[src/rtl/udp_gen_pkg.sv]
// Shared types for the UDP frame generator scheduler: field widths,
// flow descriptor layout and scheduler FSM state encoding.
package udp_gen_pkg;

  localparam int unsigned MAC_W  = 48;
  localparam int unsigned IP_W   = 32;
  localparam int unsigned PORT_W = 16;

  typedef struct packed {
    logic [MAC_W-1:0]  dst_mac;
    logic [IP_W-1:0]   src_ip;
    logic [IP_W-1:0]   dst_ip;
    logic [PORT_W-1:0] src_port;
    logic [PORT_W-1:0] dst_port;
  } flow_desc_t;

  typedef enum logic [1:0] {
    ST_IDLE   = 2'd0,
    ST_SELECT = 2'd1,
    ST_RUN    = 2'd2,
    ST_GAP    = 2'd3
  } sched_state_t;

endpackage

[src/rtl/udp_rr_arb.sv]
// Combinational round-robin arbiter: grants the first enabled flow strictly
// after ptr_i in circular order; valid_o is low when the mask is empty.
module udp_rr_arb #(
  parameter int unsigned FLOW_NR = 4
) (
  input  logic [FLOW_NR-1:0]         mask_i,
  input  logic [$clog2(FLOW_NR)-1:0] ptr_i,
  output logic [$clog2(FLOW_NR)-1:0] grant_o,
  output logic                       valid_o
);

  localparam int unsigned PW = $clog2(FLOW_NR);

  logic [PW-1:0] idx;

  always_comb begin
    grant_o = '0;
    valid_o = 1'b0;
    idx     = '0;
    for (int unsigned i = 1; i <= FLOW_NR; i++) begin
      idx = PW'((32'(ptr_i) + i) % FLOW_NR);
      if (!valid_o && mask_i[idx]) begin
        valid_o = 1'b1;
        grant_o = idx;
      end
    end
  end

endmodule

[src/rtl/udp_flow_sched.sv]
// Round-robin flow scheduler for the UDP frame generator: one frame per
// grant, fixed inter-frame gap, frame limit, graceful stop and watchdog.
module udp_flow_sched
  import udp_gen_pkg::*;
#(
  parameter int unsigned FLOW_NR        = 4,
  parameter int unsigned GAP_CYCLES     = 12,
  parameter int unsigned TIMEOUT_CYCLES = 256,
  parameter int unsigned CNT_WIDTH      = 32
) (
  input  logic                       clk_i,
  input  logic                       a_rst_n_i,
  input  logic                       start_i,
  input  logic                       stop_i,
  input  logic [CNT_WIDTH-1:0]       frames_i,
  input  logic [FLOW_NR-1:0]         flow_en_i,
  input  logic [FLOW_NR*48-1:0]      flow_dst_mac_i,
  input  logic [FLOW_NR*32-1:0]      flow_src_ip_i,
  input  logic [FLOW_NR*32-1:0]      flow_dst_ip_i,
  input  logic [FLOW_NR*16-1:0]      flow_src_port_i,
  input  logic [FLOW_NR*16-1:0]      flow_dst_port_i,
  input  logic                       gen_frame_end_i,
  output logic                       gen_en_o,
  output logic [47:0]                gen_dst_mac_o,
  output logic [31:0]                gen_src_ip_o,
  output logic [31:0]                gen_dst_ip_o,
  output logic [15:0]                gen_src_port_o,
  output logic [15:0]                gen_dst_port_o,
  output logic [$clog2(FLOW_NR)-1:0] cur_flow_o,
  output logic                       busy_o,
  output logic                       done_o,
  output logic [CNT_WIDTH-1:0]       frame_cnt_o,
  output logic                       err_o
);

  localparam int unsigned PW    = $clog2(FLOW_NR);
  localparam int unsigned WD_W  = $clog2(TIMEOUT_CYCLES + 1);
  localparam int unsigned GAP_W = $clog2(GAP_CYCLES + 1);

  // Reset asserts asynchronously and releases two edges after a_rst_n_i rises.
  logic [1:0] rst_sync_q;
  logic       rst_n;

  always_ff @(posedge clk_i or negedge a_rst_n_i) begin
    if (!a_rst_n_i) rst_sync_q <= '0;
    else            rst_sync_q <= {rst_sync_q[0], 1'b1};
  end

  assign rst_n = rst_sync_q[1];

  flow_desc_t desc_arr [FLOW_NR];

  for (genvar k = 0; k < FLOW_NR; k++) begin : g_unpack
    assign desc_arr[k] = '{
      dst_mac:  flow_dst_mac_i [k*MAC_W  +: MAC_W],
      src_ip:   flow_src_ip_i  [k*IP_W   +: IP_W],
      dst_ip:   flow_dst_ip_i  [k*IP_W   +: IP_W],
      src_port: flow_src_port_i[k*PORT_W +: PORT_W],
      dst_port: flow_dst_port_i[k*PORT_W +: PORT_W]
    };
  end

  sched_state_t         state_q, state_d;
  logic [PW-1:0]        rr_ptr_q, rr_ptr_d;
  logic [PW-1:0]        cur_flow_q, cur_flow_d;
  logic [CNT_WIDTH-1:0] limit_q, limit_d;
  logic [CNT_WIDTH-1:0] cnt_q, cnt_d;
  logic [WD_W-1:0]      wd_q, wd_d;
  logic [GAP_W-1:0]     gap_q, gap_d;
  logic                 err_q, err_d;
  logic                 stop_q, stop_d;
  logic                 gen_en_q, gen_en_d;
  logic                 done_q, done_d;
  flow_desc_t           desc_q, desc_d;

  logic [PW-1:0] arb_grant;
  logic          arb_valid;
  logic          limit_hit;

  udp_rr_arb #(.FLOW_NR(FLOW_NR)) u_arb (
    .mask_i  (flow_en_i),
    .ptr_i   (rr_ptr_q),
    .grant_o (arb_grant),
    .valid_o (arb_valid)
  );

  assign limit_hit = (limit_q != '0) && (cnt_q == limit_q);

  always_comb begin
    state_d    = state_q;
    rr_ptr_d   = rr_ptr_q;
    cur_flow_d = cur_flow_q;
    limit_d    = limit_q;
    cnt_d      = cnt_q;
    wd_d       = wd_q;
    gap_d      = gap_q;
    err_d      = err_q;
    gen_en_d   = gen_en_q;
    desc_d     = desc_q;
    done_d     = 1'b0;
    stop_d     = (state_q == ST_IDLE) ? 1'b0 : (stop_q | stop_i);

    case (state_q)
      ST_IDLE: begin
        if (start_i) begin
          limit_d = frames_i;
          cnt_d   = '0;
          err_d   = 1'b0;
          state_d = ST_SELECT;
        end
      end
      ST_SELECT: begin
        if (!arb_valid) begin
          done_d  = 1'b1;
          state_d = ST_IDLE;
        end else begin
          desc_d     = desc_arr[arb_grant];
          cur_flow_d = arb_grant;
          rr_ptr_d   = arb_grant;
          gen_en_d   = 1'b1;
          wd_d       = '0;
          state_d    = ST_RUN;
        end
      end
      ST_RUN: begin
        // Dropping enable on the frame_end edge keeps the generator from relaunching.
        if (gen_frame_end_i) begin
          gen_en_d = 1'b0;
          if (cnt_q != '1) cnt_d = cnt_q + 1'b1;
          gap_d    = '0;
          state_d  = ST_GAP;
        end else if (wd_q == WD_W'(TIMEOUT_CYCLES - 1)) begin
          gen_en_d = 1'b0;
          err_d    = 1'b1;
          done_d   = 1'b1;
          state_d  = ST_IDLE;
        end else begin
          wd_d = wd_q + 1'b1;
        end
      end
      ST_GAP: begin
        if (gap_q == GAP_W'(GAP_CYCLES - 1)) begin
          if (stop_q || stop_i || limit_hit) begin
            done_d  = 1'b1;
            state_d = ST_IDLE;
          end else begin
            state_d = ST_SELECT;
          end
        end else begin
          gap_d = gap_q + 1'b1;
        end
      end
      default: state_d = ST_IDLE;
    endcase
  end

  always_ff @(posedge clk_i or negedge rst_n) begin
    if (!rst_n) begin
      state_q    <= ST_IDLE;
      rr_ptr_q   <= PW'(FLOW_NR - 1);
      cur_flow_q <= '0;
      limit_q    <= '0;
      cnt_q      <= '0;
      wd_q       <= '0;
      gap_q      <= '0;
      err_q      <= 1'b0;
      stop_q     <= 1'b0;
      gen_en_q   <= 1'b0;
      done_q     <= 1'b0;
      desc_q     <= '0;
    end else begin
      state_q    <= state_d;
      rr_ptr_q   <= rr_ptr_d;
      cur_flow_q <= cur_flow_d;
      limit_q    <= limit_d;
      cnt_q      <= cnt_d;
      wd_q       <= wd_d;
      gap_q      <= gap_d;
      err_q      <= err_d;
      stop_q     <= stop_d;
      gen_en_q   <= gen_en_d;
      done_q     <= done_d;
      desc_q     <= desc_d;
    end
  end

  assign gen_en_o       = gen_en_q;
  assign gen_dst_mac_o  = desc_q.dst_mac;
  assign gen_src_ip_o   = desc_q.src_ip;
  assign gen_dst_ip_o   = desc_q.dst_ip;
  assign gen_src_port_o = desc_q.src_port;
  assign gen_dst_port_o = desc_q.dst_port;
  assign cur_flow_o     = cur_flow_q;
  assign busy_o         = (state_q != ST_IDLE);
  assign done_o         = done_q;
  assign frame_cnt_o    = cnt_q;
  assign err_o          = err_q;

endmodule

[config.mk]
export PLATFORM = asap7
export DESIGN_NAME = udp_flow_sched
export DESIGN_NICKNAME = d
export VERILOG_FILES = /design/src/rtl/udp_gen_pkg.sv /design/src/rtl/udp_rr_arb.sv /design/src/rtl/udp_flow_sched.sv
export SDC_FILE = /design/constraint.sdc
export NUM_CORES = 1
export LEC_CHECK = 0
export ABC_AREA = 0
export CORE_MARGIN = 2.5
export CORE_UTILIZATION = 25
export CORNER = TC
export CTS_CLUSTER_SIZE = 28
export DETAILED_ROUTE_END_ITERATION = 7
export DONT_BUFFER_PORTS = 1
export GPL_TIMING_DRIVEN = 0
export PLACE_DENSITY_LB_ADDON = 0.15
export SYNTH_ARGS = -nofsm -noshare
export SYNTH_HDL_FRONTEND = slang
export SYNTH_SLANG_ARGS = --single-unit
export TNS_END_PERCENT = 50
[constraint.sdc]
# times in ps, capacitances in fF
create_clock -name clk_i -period 2400 [get_ports clk_i]
set_clock_uncertainty 10 [all_clocks]
set_input_delay 480 -clock clk_i [delete_from_list [all_inputs] [get_ports clk_i]]
set_output_delay 480 -clock clk_i [all_outputs]
set_load 5 [all_outputs]
## Word-level counts from Yosys, hierarchy flattened

Index checks and enable logic that the tools add are counted.

- Div/mod/pow operators: 0
- Bitwise operators: 2
- Multiply operators: 0
- Reductions and logical operators: 23
- Add/sub/neg operators: 7
- Magnitude comparators: 5
- Muxes and demuxes: 52
- Shift-type cells: 0
- Eq/ne operators: 17

Operator list:

| cell | count |
|---|---|
| 144-bit binary-select mux with 2-bit select | 1 |
| 144-bit two-way mux | 2 |
| 32-bit two-way mux | 3 |
| 32-bit one-hot mux with 2 select lines | 1 |
| 32-bit by 1-bit adder with 32-bit output, second input constant | 1 |
| 32-bit equality test | 1 |
| 32-bit != test, second input constant | 1 |
| 32-bit nonzero test | 1 |
| 9-bit two-way mux | 3 |
| 1-bit two-way mux | 21 |
| 2-bit two-way mux | 9 |
| 2-bit != test, second input constant | 9 |
| 9-bit one-hot mux with 2 select lines | 1 |
| 2-bit by 3-bit < comparator with 1-bit output, second input constant | 4 |
| 4-bit AND reduction | 3 |
| 9-bit by 1-bit adder with 9-bit output, second input constant | 1 |
| 9-bit by 8-bit equality test with 1-bit output, second input constant | 1 |
| 3-bit AND reduction | 3 |
| 1-bit binary-select mux with 2-bit select | 4 |
| 4-bit two-way mux | 2 |
| 2-bit one-hot mux with 4 select lines | 1 |
| 4-bit one-hot mux with 2 select lines | 1 |
| 2-bit nonzero test | 4 |
| 2-bit by 1-bit adder with 2-bit output, second input constant | 2 |
| other kinds (16) | 26 |

- Output and inout port bits: 182
- Flip-flop bits (word level): 233
- Bits of input ports: 617
- Memories: 0
- RAM bits: 0
- ROM bits: 0
- Word-level logic and storage cells: 123
- Bits in latches: 0

## Logic depth before layout (Yosys ltp)

Gate-level depths: netlist of the first run.

- Depth after elaboration: 17
- Gate-level depth with buffers: 9
- Depth with buffers taken out: 6

## Hierarchy

Synthesis of the first run repeated with hierarchy kept, for this count alone.

- Cells, all modules: 2099
- Area total of the unflattened synthesis: 245.600 um2

By module, submodules not included:

| module | times used | area an instance (um2) | sequential area each (um2) | cells each |
|---|---|---|---|---|
| udp_flow_sched | 1 | 244.302 | 88.326 | 2083 |
| udp_rr_arb | 1 | 1.298 | 0.000 | 16 |

## Worst setup path before layout of the first run

No wires, ideal clock.

- Path kind: input to register
- From: in flow_en_i[1]
- To: reg desc_q (netlist bit gen_dst_ip_o[0])
- Arrival time: 714.4 ps
- Setup time: 8.7 ps
- Setup slack: 1666.9 ps
- Stages: 9
- Path buffers: 3
- Required time: 2381.3 ps
- Cells stage by stage: NAND2x1 > OA211x2 > OA21x2 > BUFx2 > BUFx2 > BUFx2 > AND2x2 > OA21x2 > AO221x1

- Longest elaborated chain between the ends: 16
- Elaborated cells on any way between the ends: 27
- Classes of those cells: mux: 19; bitwise: 1; reduce/logical: 7

Ends and longest elaborated chain:

| element | RTL line | text |
|---|---|---|
| from (decl) | udp_flow_sched.sv:16 | `input logic [FLOW_NR-1:0] flow_en_i,` |
| 1-bit binary-select mux with 2-bit select | udp_rr_arb.sv:22 | `if (!valid_o && mask_i[idx]) begin` |
| 1-bit two-way mux (not written as such) | udp_rr_arb.sv:22 |  |
| 1-bit two-way mux | udp_rr_arb.sv:22 |  |
| 1-bit logical NOT | udp_rr_arb.sv:22 |  |
| 1-bit logical AND | udp_rr_arb.sv:22 |  |
| 1-bit two-way mux | udp_rr_arb.sv:22 |  |
| 1-bit logical NOT | udp_rr_arb.sv:22 |  |
| 1-bit logical AND | udp_rr_arb.sv:22 |  |
| 1-bit two-way mux | udp_rr_arb.sv:22 |  |
| 1-bit logical NOT | udp_rr_arb.sv:22 |  |
| 1-bit logical AND | udp_rr_arb.sv:22 |  |
| 2-bit two-way mux | udp_rr_arb.sv:22 |  |
| 2-bit NOT with 3-bit output (not written as such) | udp_flow_sched.sv:117 | `desc_d = desc_arr[arb_grant];` |
| 144-bit binary-select mux with 2-bit select | udp_flow_sched.sv:117 |  |
| 144-bit two-way mux (not written as such) (2 in series) | udp_flow_sched.sv:117 |  |
| to (signal assigned) | udp_flow_sched.sv:183 | `desc_q <= desc_d;` |
| to (decl) | udp_flow_sched.sv:74 | `flow_desc_t desc_q, desc_d;` |

Parallel ways exist; a longest one is shown, timed or not. The select of a mux whose other input is x is not followed.
A chain may end at the register's enable or synchronous reset.

## Worst setup path in the final report of the first run

- From: in flow_en_i[1]
- To: reg desc_q (netlist bit gen_dst_mac_o[4])

Same word-level chain as after synthesis.

==> metrics.cfg, run 1 <==
[global_route]
grt_use_m2_pct = 17.7
grt_start_max_net_pins = 53
overall_fraction_of_global_route_tracks_in_use_pct = 10.2
grt_pass1_wl_mm = 14.2
grt_use_m3_pct = 16.3
m4_track_usage_gr_pct = 9.65
grt_overflow_total = 0
grt.busiest_layer = M2
grt_pass1_vias = 17200

[place]
placed_cells = 2276
gp_congestion = 0.632
port-buffer-count = 0
pre_cts_ws_ps = 1552
place.detailed.hpwl_mm = 9.28

[clocking]
htreeDepth = 1
clkTransAtPathRegs_ps = 14
clock_latency_ps = 90
cts_resized = 0
total_cts_buffers = 17
tritoncts = built
buffers_from_clock_root_to_sink_at_most = 3
hold_fix_buffers_cts = 0
clock-sinks = 233
clock_tree.root_cell = BUFx8_ASAP7_75t_R
cts_setup_buffers = 0

[floorplan]
initial_utilization_pct = 25.4
ios = 799
die-height_um = 35.1
fp.dieW_um = 35.1
core_area_um2 = 892
std_cell_rows = 110
die_area_um2 = 1230

[routing]
count_of_tritonroute_iterations_in_the_first_routing_pass = 4
vias_per_cell = 8.00
remaining_drc_errors = 0
drt_wl_total_mm = 11.0
vias = 18400
detail_route.wl_per_cell_um = 4.76
final_antenna_net_count = 0
drt_first_iter_violations = 425

[setup_path]
crit_slowest_cell = BUFx2_ASAP7_75t_R
worst_path_cell_chain = NAND2x1 > OA211x2 > OA21x2 > BUFx2 > BUFx2 > BUFx2 > AND2x2 > AO21x1 > AO221x1
critical_path_required_ps = 2455
crit_path_max_fanout = 10
path_delay_family = buffers and inverters
worstPathBufferInverterCount = 3
critical-path-top-cell-by-count = BUFx2_ASAP7_75t_R
timing.setup.critical_path_class = in -> reg
critical_path.max_stage_delay_ps = 57
crit_path_start_kind = primary input
timing.critical_path.arrival_ps = 803
end_kind = flip-flop

[final_layout]
num-nets-final = 2636
fill_cells = 4253
multi_input_comb_area_um2 = 120
fraction_of_final_layout_cells_sized_beyond_drive_strength_1_pct = 37.5
insertedDiodeCount = 0
final-seq-area_um2 = 88.3
final_cell_count_no_fill = 2304
syn2layout_area_growth_pct = 11.9

[sta]
worstMarginPinSlew_ps = 139
fin_crit_sh_pct = 31.2
final-hold-violation-count = 0
fmax_mhz = 1340
hold_slack_ps = 37.3
timing.final.crit_period_ps = 748
setup_viol_count_final = 0
maxSlewViolCount = 0
final_critical_path_setup_slack_ps = 1652
tns_ps = 0
unrepaired_setup_endpoints_after_global_routing = no
timing.slew.headroom_pct = 56.5

[synthesis]
synth.distinct_cells = 34
synth.avg_cell_area_um2 = 0.128
register_bit_count_reported_by_yosys = 233
ys_async_sr_fraction_pct = 100
syn_inst = 1763
synth_ff_type = DFFASRHQNx1_ASAP7_75t_R
synth_area_um2 = 227
synth_warnings = 1
ys_seq_area_share_pct = 39.0

[power_and_ir_drop]
combPwrFrac_pct = 60.5
swShare_pct = 45.2
clkPwrFrac_pct = 13.5
power.leakage_nw = 177
power.switching_mw = 0.340
powerDensity_nw_per_um2 = 2960
power_report.internal_total_mw = 0.412
vdd_ir_drop_max_mv = 0.622
power_mw = 0.751
power.share.sequential_pct = 26.0

[outcome]
run_status = finished clean

[job]
timing.max_cap.violations = 0

[worst_hold_path]
hold_path.class = reg -> reg

through the flow:
| stage | utilization, % | area [um^2] |
|---|---|---|
| 2_1_floorplan | - | 237 |
| 3_3_place_gp | 27.4 | 245 |
| 5_1_grt | 28.4 | 253 |
| 6_report | 28.4 | 253 |
| 4_1_cts | 28.4 | 253 |
| 3_5_place_dp | 27.7 | 247 |
state kept, by name, summed over array words and instances (netlist names), 4 cells and up:
name / count
frame_cnt_o: 32
gen_src_ip_o: 32
limit_q: 32
gen_src_port_o: 16
gap_q: 4
gen_dst_ip_o: 32
wd_q: 9
gen_dst_port_o: 16
gen_dst_mac_o: 48
metal layers:
metal | wire length (um) | share of wire, %
M7 | 0 | 0
M4 | 2070 | 19
M3 | 4090 | 37
M5 | 1350 | 12
M6 | 55 | 0.50
M2 | 3400 | 31
synth_stat cells (9+ instances only):
cell	number	area, um^2
AND2x2_ASAP7_75t_R	450	39.4
AND3x1_ASAP7_75t_R	14	1.22
AND4x1_ASAP7_75t_R	9	0.919
AO21x1_ASAP7_75t_R	265	23.2
AO221x1_ASAP7_75t_R	149	21.7
AOI21x1_ASAP7_75t_R	12	1.40
BUFx2_ASAP7_75t_R	129	9.40
DFFASRHQNx1_ASAP7_75t_R	233	88.3
INVx1_ASAP7_75t_R	204	8.92
NAND2x1_ASAP7_75t_R	12	1.05
NOR2x1_ASAP7_75t_R	43	3.76
OA211x2_ASAP7_75t_R	11	1.28
OA21x2_ASAP7_75t_R	90	9.19
OAI21x1_ASAP7_75t_R	16	1.87
OR2x2_ASAP7_75t_R	9	0.787
OR3x1_ASAP7_75t_R	30	2.62
OR4x1_ASAP7_75t_R	26	2.65
XOR2x2_ASAP7_75t_R	27	4.33
final timing paths:
path,startpoint,endpoint,slack (ps),cells after the start
setup reg to reg,rr_ptr_q[0],gen_dst_mac_o[4],1955,9
setup / recovery,flow_en_i[1],gen_dst_mac_o[4],1652,9
min in group asynchronous,rst_sync_q[1],gen_dst_mac_o[19],63,1
hold reg to reg,rst_sync_q[0],rst_sync_q[1],37,1
max in group asynchronous,a_rst_n_i,rst_sync_q[0],2009,0
hold / removal,rst_sync_q[0],rst_sync_q[1],37,1
cells in the final DEF (no fill, tap or decap), types with 4 or more instances in the layout:
cell / Yosys / final
AND2x2_ASAP7_75t_R: 450 / 450
AO21x1_ASAP7_75t_R: 265 / 265
TIEHIx1_ASAP7_75t_R: 1 / 234
DFFASRHQNx1_ASAP7_75t_R: 233 / 233
INVx1_ASAP7_75t_R: 204 / 203
AO221x1_ASAP7_75t_R: 149 / 149
BUFx2_ASAP7_75t_R: 129 / 129
OA21x2_ASAP7_75t_R: 90 / 90
NOR2x1_ASAP7_75t_R: 43 / 43
OR3x1_ASAP7_75t_R: 30 / 30
XOR2x2_ASAP7_75t_R: 27 / 27
OR4x1_ASAP7_75t_R: 26 / 26
OAI21x1_ASAP7_75t_R: 16 / 16
AND3x1_ASAP7_75t_R: 14 / 14
BUFx16f_ASAP7_75t_R: 0 / 14
AOI21x1_ASAP7_75t_R: 12 / 12
NAND2x1_ASAP7_75t_R: 12 / 12
OA211x2_ASAP7_75t_R: 11 / 11
OR2x2_ASAP7_75t_R: 9 / 9
AND4x1_ASAP7_75t_R: 9 / 9
BUFx8_ASAP7_75t_R: 0 / 8
OR5x1_ASAP7_75t_R: 5 / 5
AND5x1_ASAP7_75t_R: 5 / 5
XNOR2x2_ASAP7_75t_R: 4 / 4
AO22x1_ASAP7_75t_R: 4 / 4
BUFx24_ASAP7_75t_R: 0 / 4
area by class of cell:
type,instances,share of cell area (%)
plain buffers,131,3.80
well taps,276,3.18
repair buffers,4,0.690
inverters,204,3.54
clock buffers,24,2.48
flip-flops and latches,233,34.8
tie cells,234,4.04
multi-input cells,1194,47.2
clock inverters,4,0.242
logic make-up after synthesis:
family / Yosys count / share of synthesized area [%]
simple gates: 611 / 24.1
compound gates: 552 / 26.5
buf+inv: 335 / 8.19
flops: 233 / 39.0
xor+xnor: 31 / 2.19
other cells: 1 / 0.0193
power by group through the flow:
stage	Clock (mW)	Combinational (mW)	Sequential (mW)
6_report	0.102	0.454	0.196
5_1_grt	0.107	0.478	0.198
4_1_cts	0.103	0.460	0.196
3_5_place_dp	0	0.459	0.198
3_3_place_gp	0	0.457	0.199
2_1_floorplan	0	0.375	0.194
No activity file was read; power rests on OpenSTA's default activity.
==> run 2, diff against run 1 <==
Clock period 2400 ps to 775 ps, I/O delays scaled along.
==> run 2 against run 1 <==
Effect of this change: flip-flop and latch count unchanged; via count up 0.91%; first-iteration DRC count up 2.8%; sequential share of layout area up 0.19 points; worst setup slack worse by 1300 ps; sequential power rose to 3.1 times the previous value; final area down 0.53%; largest power group unchanged; die area unchanged; combinational power rose to 3.1 times the previous value; core utilization down 0.15 points; largest cell class unchanged; clock power rose to 2.9 times the previous value; non-clock buffer count down 2.
==> metrics.cfg, run 2 (same netlist as run 1, synthesis figures left out) <==
[sta]
fmax_mhz = 2260
timing.slew.headroom_pct = 33.7  ; -23 points
tns_ps = 0  ; unchanged
final-hold-violation-count = 0  ; unchanged
setup_viol_count_final = 0  ; unchanged
maxSlewViolCount = 0  ; unchanged
hold_slack_ps = 32.2  ; -5.08 ps
fin_crit_sh_pct = 57.1
timing.final.crit_period_ps = 442
final_critical_path_setup_slack_ps = 333  ; -1319 ps
unrepaired_setup_endpoints_after_global_routing = no
worstMarginPinSlew_ps = 212  ; +72.8 ps

[final_layout]
final_common_cell = AND2x2_ASAP7_75t_R
fin_util_pct = 28.3  ; -0.15 points
multi_input_comb_area_um2 = 120  ; unchanged
largest_register_ffs = 48  ; unchanged
finalInstanceArea_um2 = 252  ; -0.53%
num-nets-final = 2634  ; -0.076%
insertedDiodeCount = 0  ; unchanged
syn2layout_area_growth_pct = 11.3
fill_cells = 4251  ; -0.047%
final_cell_count_no_fill = 2303  ; -0.043%
layout.cells.most_common_list = 450 x AND2x2_ASAP7_75t_R, 265 x AO21x1_ASAP7_75t_R, 234 x TIEHIx1_ASAP7_75t_R, 233 x DFFASRHQNx1_ASAP7_75t_R, 203 x INVx1_ASAP7_75t_R
fraction_of_final_layout_cells_sized_beyond_drive_strength_1_pct = 37.4  ; about the same
final-seq-area_um2 = 88.3  ; unchanged

[power_and_ir_drop]
powerDensity_nw_per_um2 = 9180  ; +210%
power.leakage_nw = 175  ; -1.3%
vdd_ir_drop_max_mv = 2.01  ; +220%
power_mw = 2.31  ; +210%

[place]
gp_congestion = 0.621  ; -1.8%
place_area_um2 = 246  ; -0.33%
port-buffer-count = 0  ; unchanged
pre_cts_ws_ps = 262  ; -1290 ps
placed_cells = 2274  ; -0.088%
place.detailed.hpwl_mm = 9.36  ; +0.86%

[outcome]
run_status = finished clean

[clocking]
total_cts_buffers = 17  ; unchanged
cts_setup_buffers = 0  ; unchanged
clock_latency_ps = 90  ; about the same
clock-sinks = 233  ; unchanged
buffers_from_clock_root_to_sink_at_most = 3  ; unchanged
hold_fix_buffers_cts = 0  ; unchanged
cts_resized = 0  ; unchanged
clock_tree.root_cell = BUFx8_ASAP7_75t_R
tritoncts = built
htreeDepth = 1  ; unchanged
clkTransAtPathRegs_ps = 18  ; +4 ps

[setup_path]
timing.critical_path.arrival_ps = 503  ; -300 ps
crit_path_max_fanout = 10  ; unchanged
timing.rr.start = rr_ptr_q[0]
end_kind = flip-flop
worstSetupStartpoint = rr_ptr_q[0]
crit_path_start_kind = flip-flop
timing.setup.critical_path_class = reg -> reg
critical_path_required_ps = 836  ; -1619 ps

[routing]
detail_route.wl_per_cell_um = 4.83  ; +1.5%
vias_per_cell = 8.08  ; +0.95%
count_of_tritonroute_iterations_in_the_first_routing_pass = 4  ; unchanged
vias = 18600  ; +0.91%
final_antenna_net_count = 0  ; unchanged
drt_first_iter_violations = 437  ; +2.8%
drt_wl_total_mm = 11.1  ; +1.4%
remaining_drc_errors = 0  ; unchanged

[floorplan]
ios = 799  ; unchanged
std_cell_rows = 110  ; unchanged
initial_utilization_pct = 25.4  ; unchanged
die-height_um = 35.1  ; unchanged
core_area_um2 = 892  ; unchanged
die_area_um2 = 1230  ; unchanged
fp.dieW_um = 35.1  ; unchanged

[global_route]
grt_pass1_wl_mm = 14.4  ; +1.2%
overall_fraction_of_global_route_tracks_in_use_pct = 10.3  ; +0.13 points
grt_pass1_vias = 17300  ; +0.87%
grt_overflow_total = 0  ; unchanged
grt_start_max_net_pins = 83  ; +57%

[worst_hold_path]
hold_path.class = in -> async

[job]
timing.max_cap.violations = 0  ; unchanged

==> run 2: cell count changes in the layout (fill, tap and decap cells not counted), sizes merged <==
cell | before | now
BUF | 159 | 155
INV | 207 | 210
==> run 2: path summary, 6_finish.rpt <==
check                               endpoint  slack [ps]  cells past startpoint
min in group clk_i             rst_sync_q[1]          38                      1
max in group asynchronous        limit_q[16]         541                      2
setup reg to reg           gen_dst_mac_o[18]         333                      9
hold / removal                 rst_sync_q[1]          32                      0
setup / recovery           gen_dst_mac_o[18]         333                      9
hold reg to reg                rst_sync_q[1]          38                      1
==> run 2: layer usage <==
layer / vias to the layer above / GRT usage (%) / routed length [um]
M1: 6264 / - / -
M6: 6 / 0.476 / 55
M2: 10100 / 18.2 / 3480
M3: 1698 / 16.8 / 4230
M7: - / 0 / 0
M4: 547 / 9.35 / 2010
M5: 14 / 7.28 / 1350
==> run 2: layout make-up <==
type	instances	share of cell area (%)
Multi-Input combinational cell	1194	47.4
Clock buffer	22	2.19
Inverter	204	3.58
Tie cell	234	4.06
Sequential cell	233	35.0
Timing Repair Buffer	2	0.347
Clock inverter	7	0.347
Tap cell	276	3.19
Buffer	131	3.82
==> run 2: power breakdown <==
part	switching (mW)	internal, mW	total (mW)
registers	0.0784	0.527	0.606
clock network	0.145	0.153	0.297
logic	0.837	0.574	1.41
total	1.06	1.25	2.31
==> run 2: worst max-delay path: stages, from the launching register on <==
cell                     delay (ps)
DFFASRHQNx1_ASAP7_75t_R          76
NAND2x1_ASAP7_75t_R              26
OA211x2_ASAP7_75t_R              33
OA21x2_ASAP7_75t_R               23
BUFx2_ASAP7_75t_R                41
BUFx2_ASAP7_75t_R                56
BUFx2_ASAP7_75t_R                51
AND2x2_ASAP7_75t_R               29
AO21x1_ASAP7_75t_R               27
AO221x1_ASAP7_75t_R              33
==> run 3, diff against run 2 <==
Clock period 775 ps to 370 ps, I/O delays scaled along.
==> run 3 against run 2 <==
Effect of this change: worst hold slack worse by 26 ps; global-route usage down 0.21 points; combinational power up 120%; die area unchanged; non-clock buffer count up 285; sequential power up 110%; routed wire length down 2.1%; critical path depth down 2; flip-flop and latch count unchanged; register-to-register slack worse by 330 ps; critical endpoint is now frame_cnt_o[15].
==> metrics.cfg, run 3 (same netlist as run 1, synthesis figures left out) <==
[sta]
fmax_mhz = 2720  ; +20%
unrepaired_setup_endpoints_after_global_routing = yes
final-hold-violation-count = 0  ; unchanged
worstMarginPinSlew_ps = 205  ; -6.84 ps
final_critical_path_setup_slack_ps = 2.40  ; -330 ps
timing.final.crit_period_ps = 368  ; -74.6 ps
maxSlewViolCount = 0  ; unchanged
setup_viol_count_final = 0  ; unchanged
fin_crit_sh_pct = 99.4  ; +42 points
tns_ps = 0  ; unchanged
timing.slew.headroom_pct = 35.9  ; +2.1 points

[global_route]
grt_start_max_net_pins = 85  ; +2.4%
grt_overflow_total = 0  ; unchanged
overall_fraction_of_global_route_tracks_in_use_pct = 10.1  ; -0.21 points
grt_pass1_vias = 18600  ; +7.0%
grt_pass1_wl_mm = 14.4  ; about the same

[floorplan]
die_area_um2 = 1230  ; unchanged
fp.dieW_um = 35.1  ; unchanged
std_cell_rows = 110  ; unchanged
core_area_um2 = 892  ; unchanged
initial_utilization_pct = 25.4  ; unchanged
die-height_um = 35.1  ; unchanged
ios = 799  ; unchanged

[final_layout]
layout.cells.most_common_list = 450 x AND2x2_ASAP7_75t_R, 365 x BUFx2_ASAP7_75t_R, 263 x AO21x1_ASAP7_75t_R, 234 x TIEHIx1_ASAP7_75t_R, 233 x DFFASRHQNx1_ASAP7_75t_R
final_cell_count_no_fill = 2589  ; +12%
num-nets-final = 2920  ; +11%
fraction_of_final_layout_cells_sized_beyond_drive_strength_1_pct = 45.3  ; +7.9 points
final_common_cell = AND2x2_ASAP7_75t_R
fin_util_pct = 30.9  ; +2.6 points
syn2layout_area_growth_pct = 21.5
largest_register_ffs = 48  ; unchanged
insertedDiodeCount = 0  ; unchanged

[clocking]
clock_latency_ps = 91  ; +2 ps
tritoncts = built
clkTransAtPathRegs_ps = 17  ; about the same
buffers_from_clock_root_to_sink_at_most = 3  ; unchanged
htreeDepth = 1  ; unchanged
clock_tree.root_cell = BUFx8_ASAP7_75t_R
clock-sinks = 233  ; unchanged
total_cts_buffers = 18  ; +1

[worst_hold_path]
hold_depth = 2
hold_path.class = in -> reg

[routing]
post_route_m2_wirelength_mm = 3.59  ; +3.2%
remaining_drc_errors = 0  ; unchanged
drt_wl_total_mm = 10.9  ; -2.1%
count_of_tritonroute_iterations_in_the_first_routing_pass = 4  ; unchanged
drt_first_iter_violations = 520  ; +19%
m3RoutedLength_mm = 4.25  ; +0.62%
vias = 19800  ; +6.4%
final_antenna_net_count = 0  ; unchanged
detail_route.wl_per_cell_um = 4.21  ; -13%
dr_wl_m4_mm = 1.79  ; -11%
vias_per_cell = 7.65  ; -5.4%

[power_and_ir_drop]
power.leakage_nw = 201  ; +15%
vdd_ir_drop_max_mv = 3.67  ; +83%
powerDensity_nw_per_um2 = 18400  ; +100%

[place]
placed_cells = 2274  ; unchanged
pre_cts_ws_ps = -69.8  ; -332 ps
gp_congestion = 0.610  ; -1.8%
place.detailed.hpwl_mm = 9.09  ; -2.9%
port-buffer-count = 0  ; unchanged

[setup_path]
crit_path_max_fanout = 10  ; unchanged
crit_slowest_cell = DFFASRHQNx1_ASAP7_75t_R
worst_path_cell_chain = OR5x1 > OR4x1 > OR3x1 > OA21x2 > BUFx3 > AO21x1 > OA211x2
critical_path_required_ps = 446  ; -389 ps
worstRegToRegCells = 7  ; -2
end_kind = flip-flop
timing.critical_path.arrival_ps = 444  ; -59 ps
crit_path_start_kind = flip-flop
timing.setup.critical_path_class = reg -> reg
critical_path.max_stage_delay_ps = 64  ; -13 ps

[job]
timing.max_cap.violations = 0  ; unchanged

[outcome]
run_status = finished clean

run 3: changes by cell type in the layout (fill, tap and decap cells not counted), moves of 2 or more:
cell                 delta
AO21x2_ASAP7_75t_R      +2
BUFx6f_ASAP7_75t_R      +7
BUFx16f_ASAP7_75t_R     +2
INVx5_ASAP7_75t_R       -2
BUFx4f_ASAP7_75t_R      +4
AO21x1_ASAP7_75t_R      -2
BUFx2_ASAP7_75t_R     +232
BUFx8_ASAP7_75t_R       +2
BUFx3_ASAP7_75t_R      +40
run 3: routing by layer:
metal	global-route usage [%]	share of wire, %	vias to the layer above
M7	0.312	0.35	-
M6	0.540	0.58	16
M5	6.14	11	22
M4	8.26	16	520
M3	16.9	39	1713
M2	18.8	33	10700
M1	-	-	6836
run 3: cell type report:
type	instances	area, um^2
buffer	128	10.2
clock buffer	25	6.56
clock inverter	5	0.875
fill	4223	616
inverter	204	9.03
multi-input combinational	1194	120
sequential	233	88.3
tap	276	8.05
tie	234	10.2
timing repair buffer	290	22.4
run 3: worst max-delay path, delay by kind of cell (launching register included):
| family | cells | cell delay (ps) |
|---|---|---|
| DFF | 1 | 64 |
| and+or+nand+nor | 3 | 160 |
| buffers and inverters | 1 | 30 |
| AOI/OAI and AO/OA | 3 | 95 |
run 3: repair_timing:
action                                  in CTS  in global routing
endpoints found under the setup margin     175                137
setup buffers                               22                  6
hold buffers                               257                  3
cloned                                       0                  0
gates resized for setup                     23                 16
endpoints found under the hold margin      180                  3
pin swaps                                    6                  3
run 3: per-stage QoR:
stage               area (um^2)  hold WS [ps]  power (mW)
floorplan                   237          36.6        3.69
global placement            245          38.2        4.25
detailed placement          246          38.7        4.26
CTS                         274       0.00139        5.09
global route                275         0.729        5.27
finish                      275          6.45        5.05
run 3: worst paths after layout:
path / start / end / slack [ps]
max: frame_cnt_o[25] / frame_cnt_o[15] / 2
max in group asynchronous: rst_sync_q[1] / rr_ptr_q[0] / 139
max reg2reg: frame_cnt_o[25] / frame_cnt_o[15] / 2
min: flow_src_port_i[56] / gen_src_port_o[8] / 6
min in group asynchronous: a_rst_n_i / rst_sync_q[1] / 11
min reg2reg: rst_sync_q[0] / rst_sync_q[1] / 38
run 3: power by group:
part | leakage (nW) | internal, mW | switching, mW
combinational | 152 | 1.32 | 1.80
sequential | 38.1 | 1.10 | 0.151
clock | 10.7 | 0.377 | 0.302
total | 201 | 2.80 | 2.25
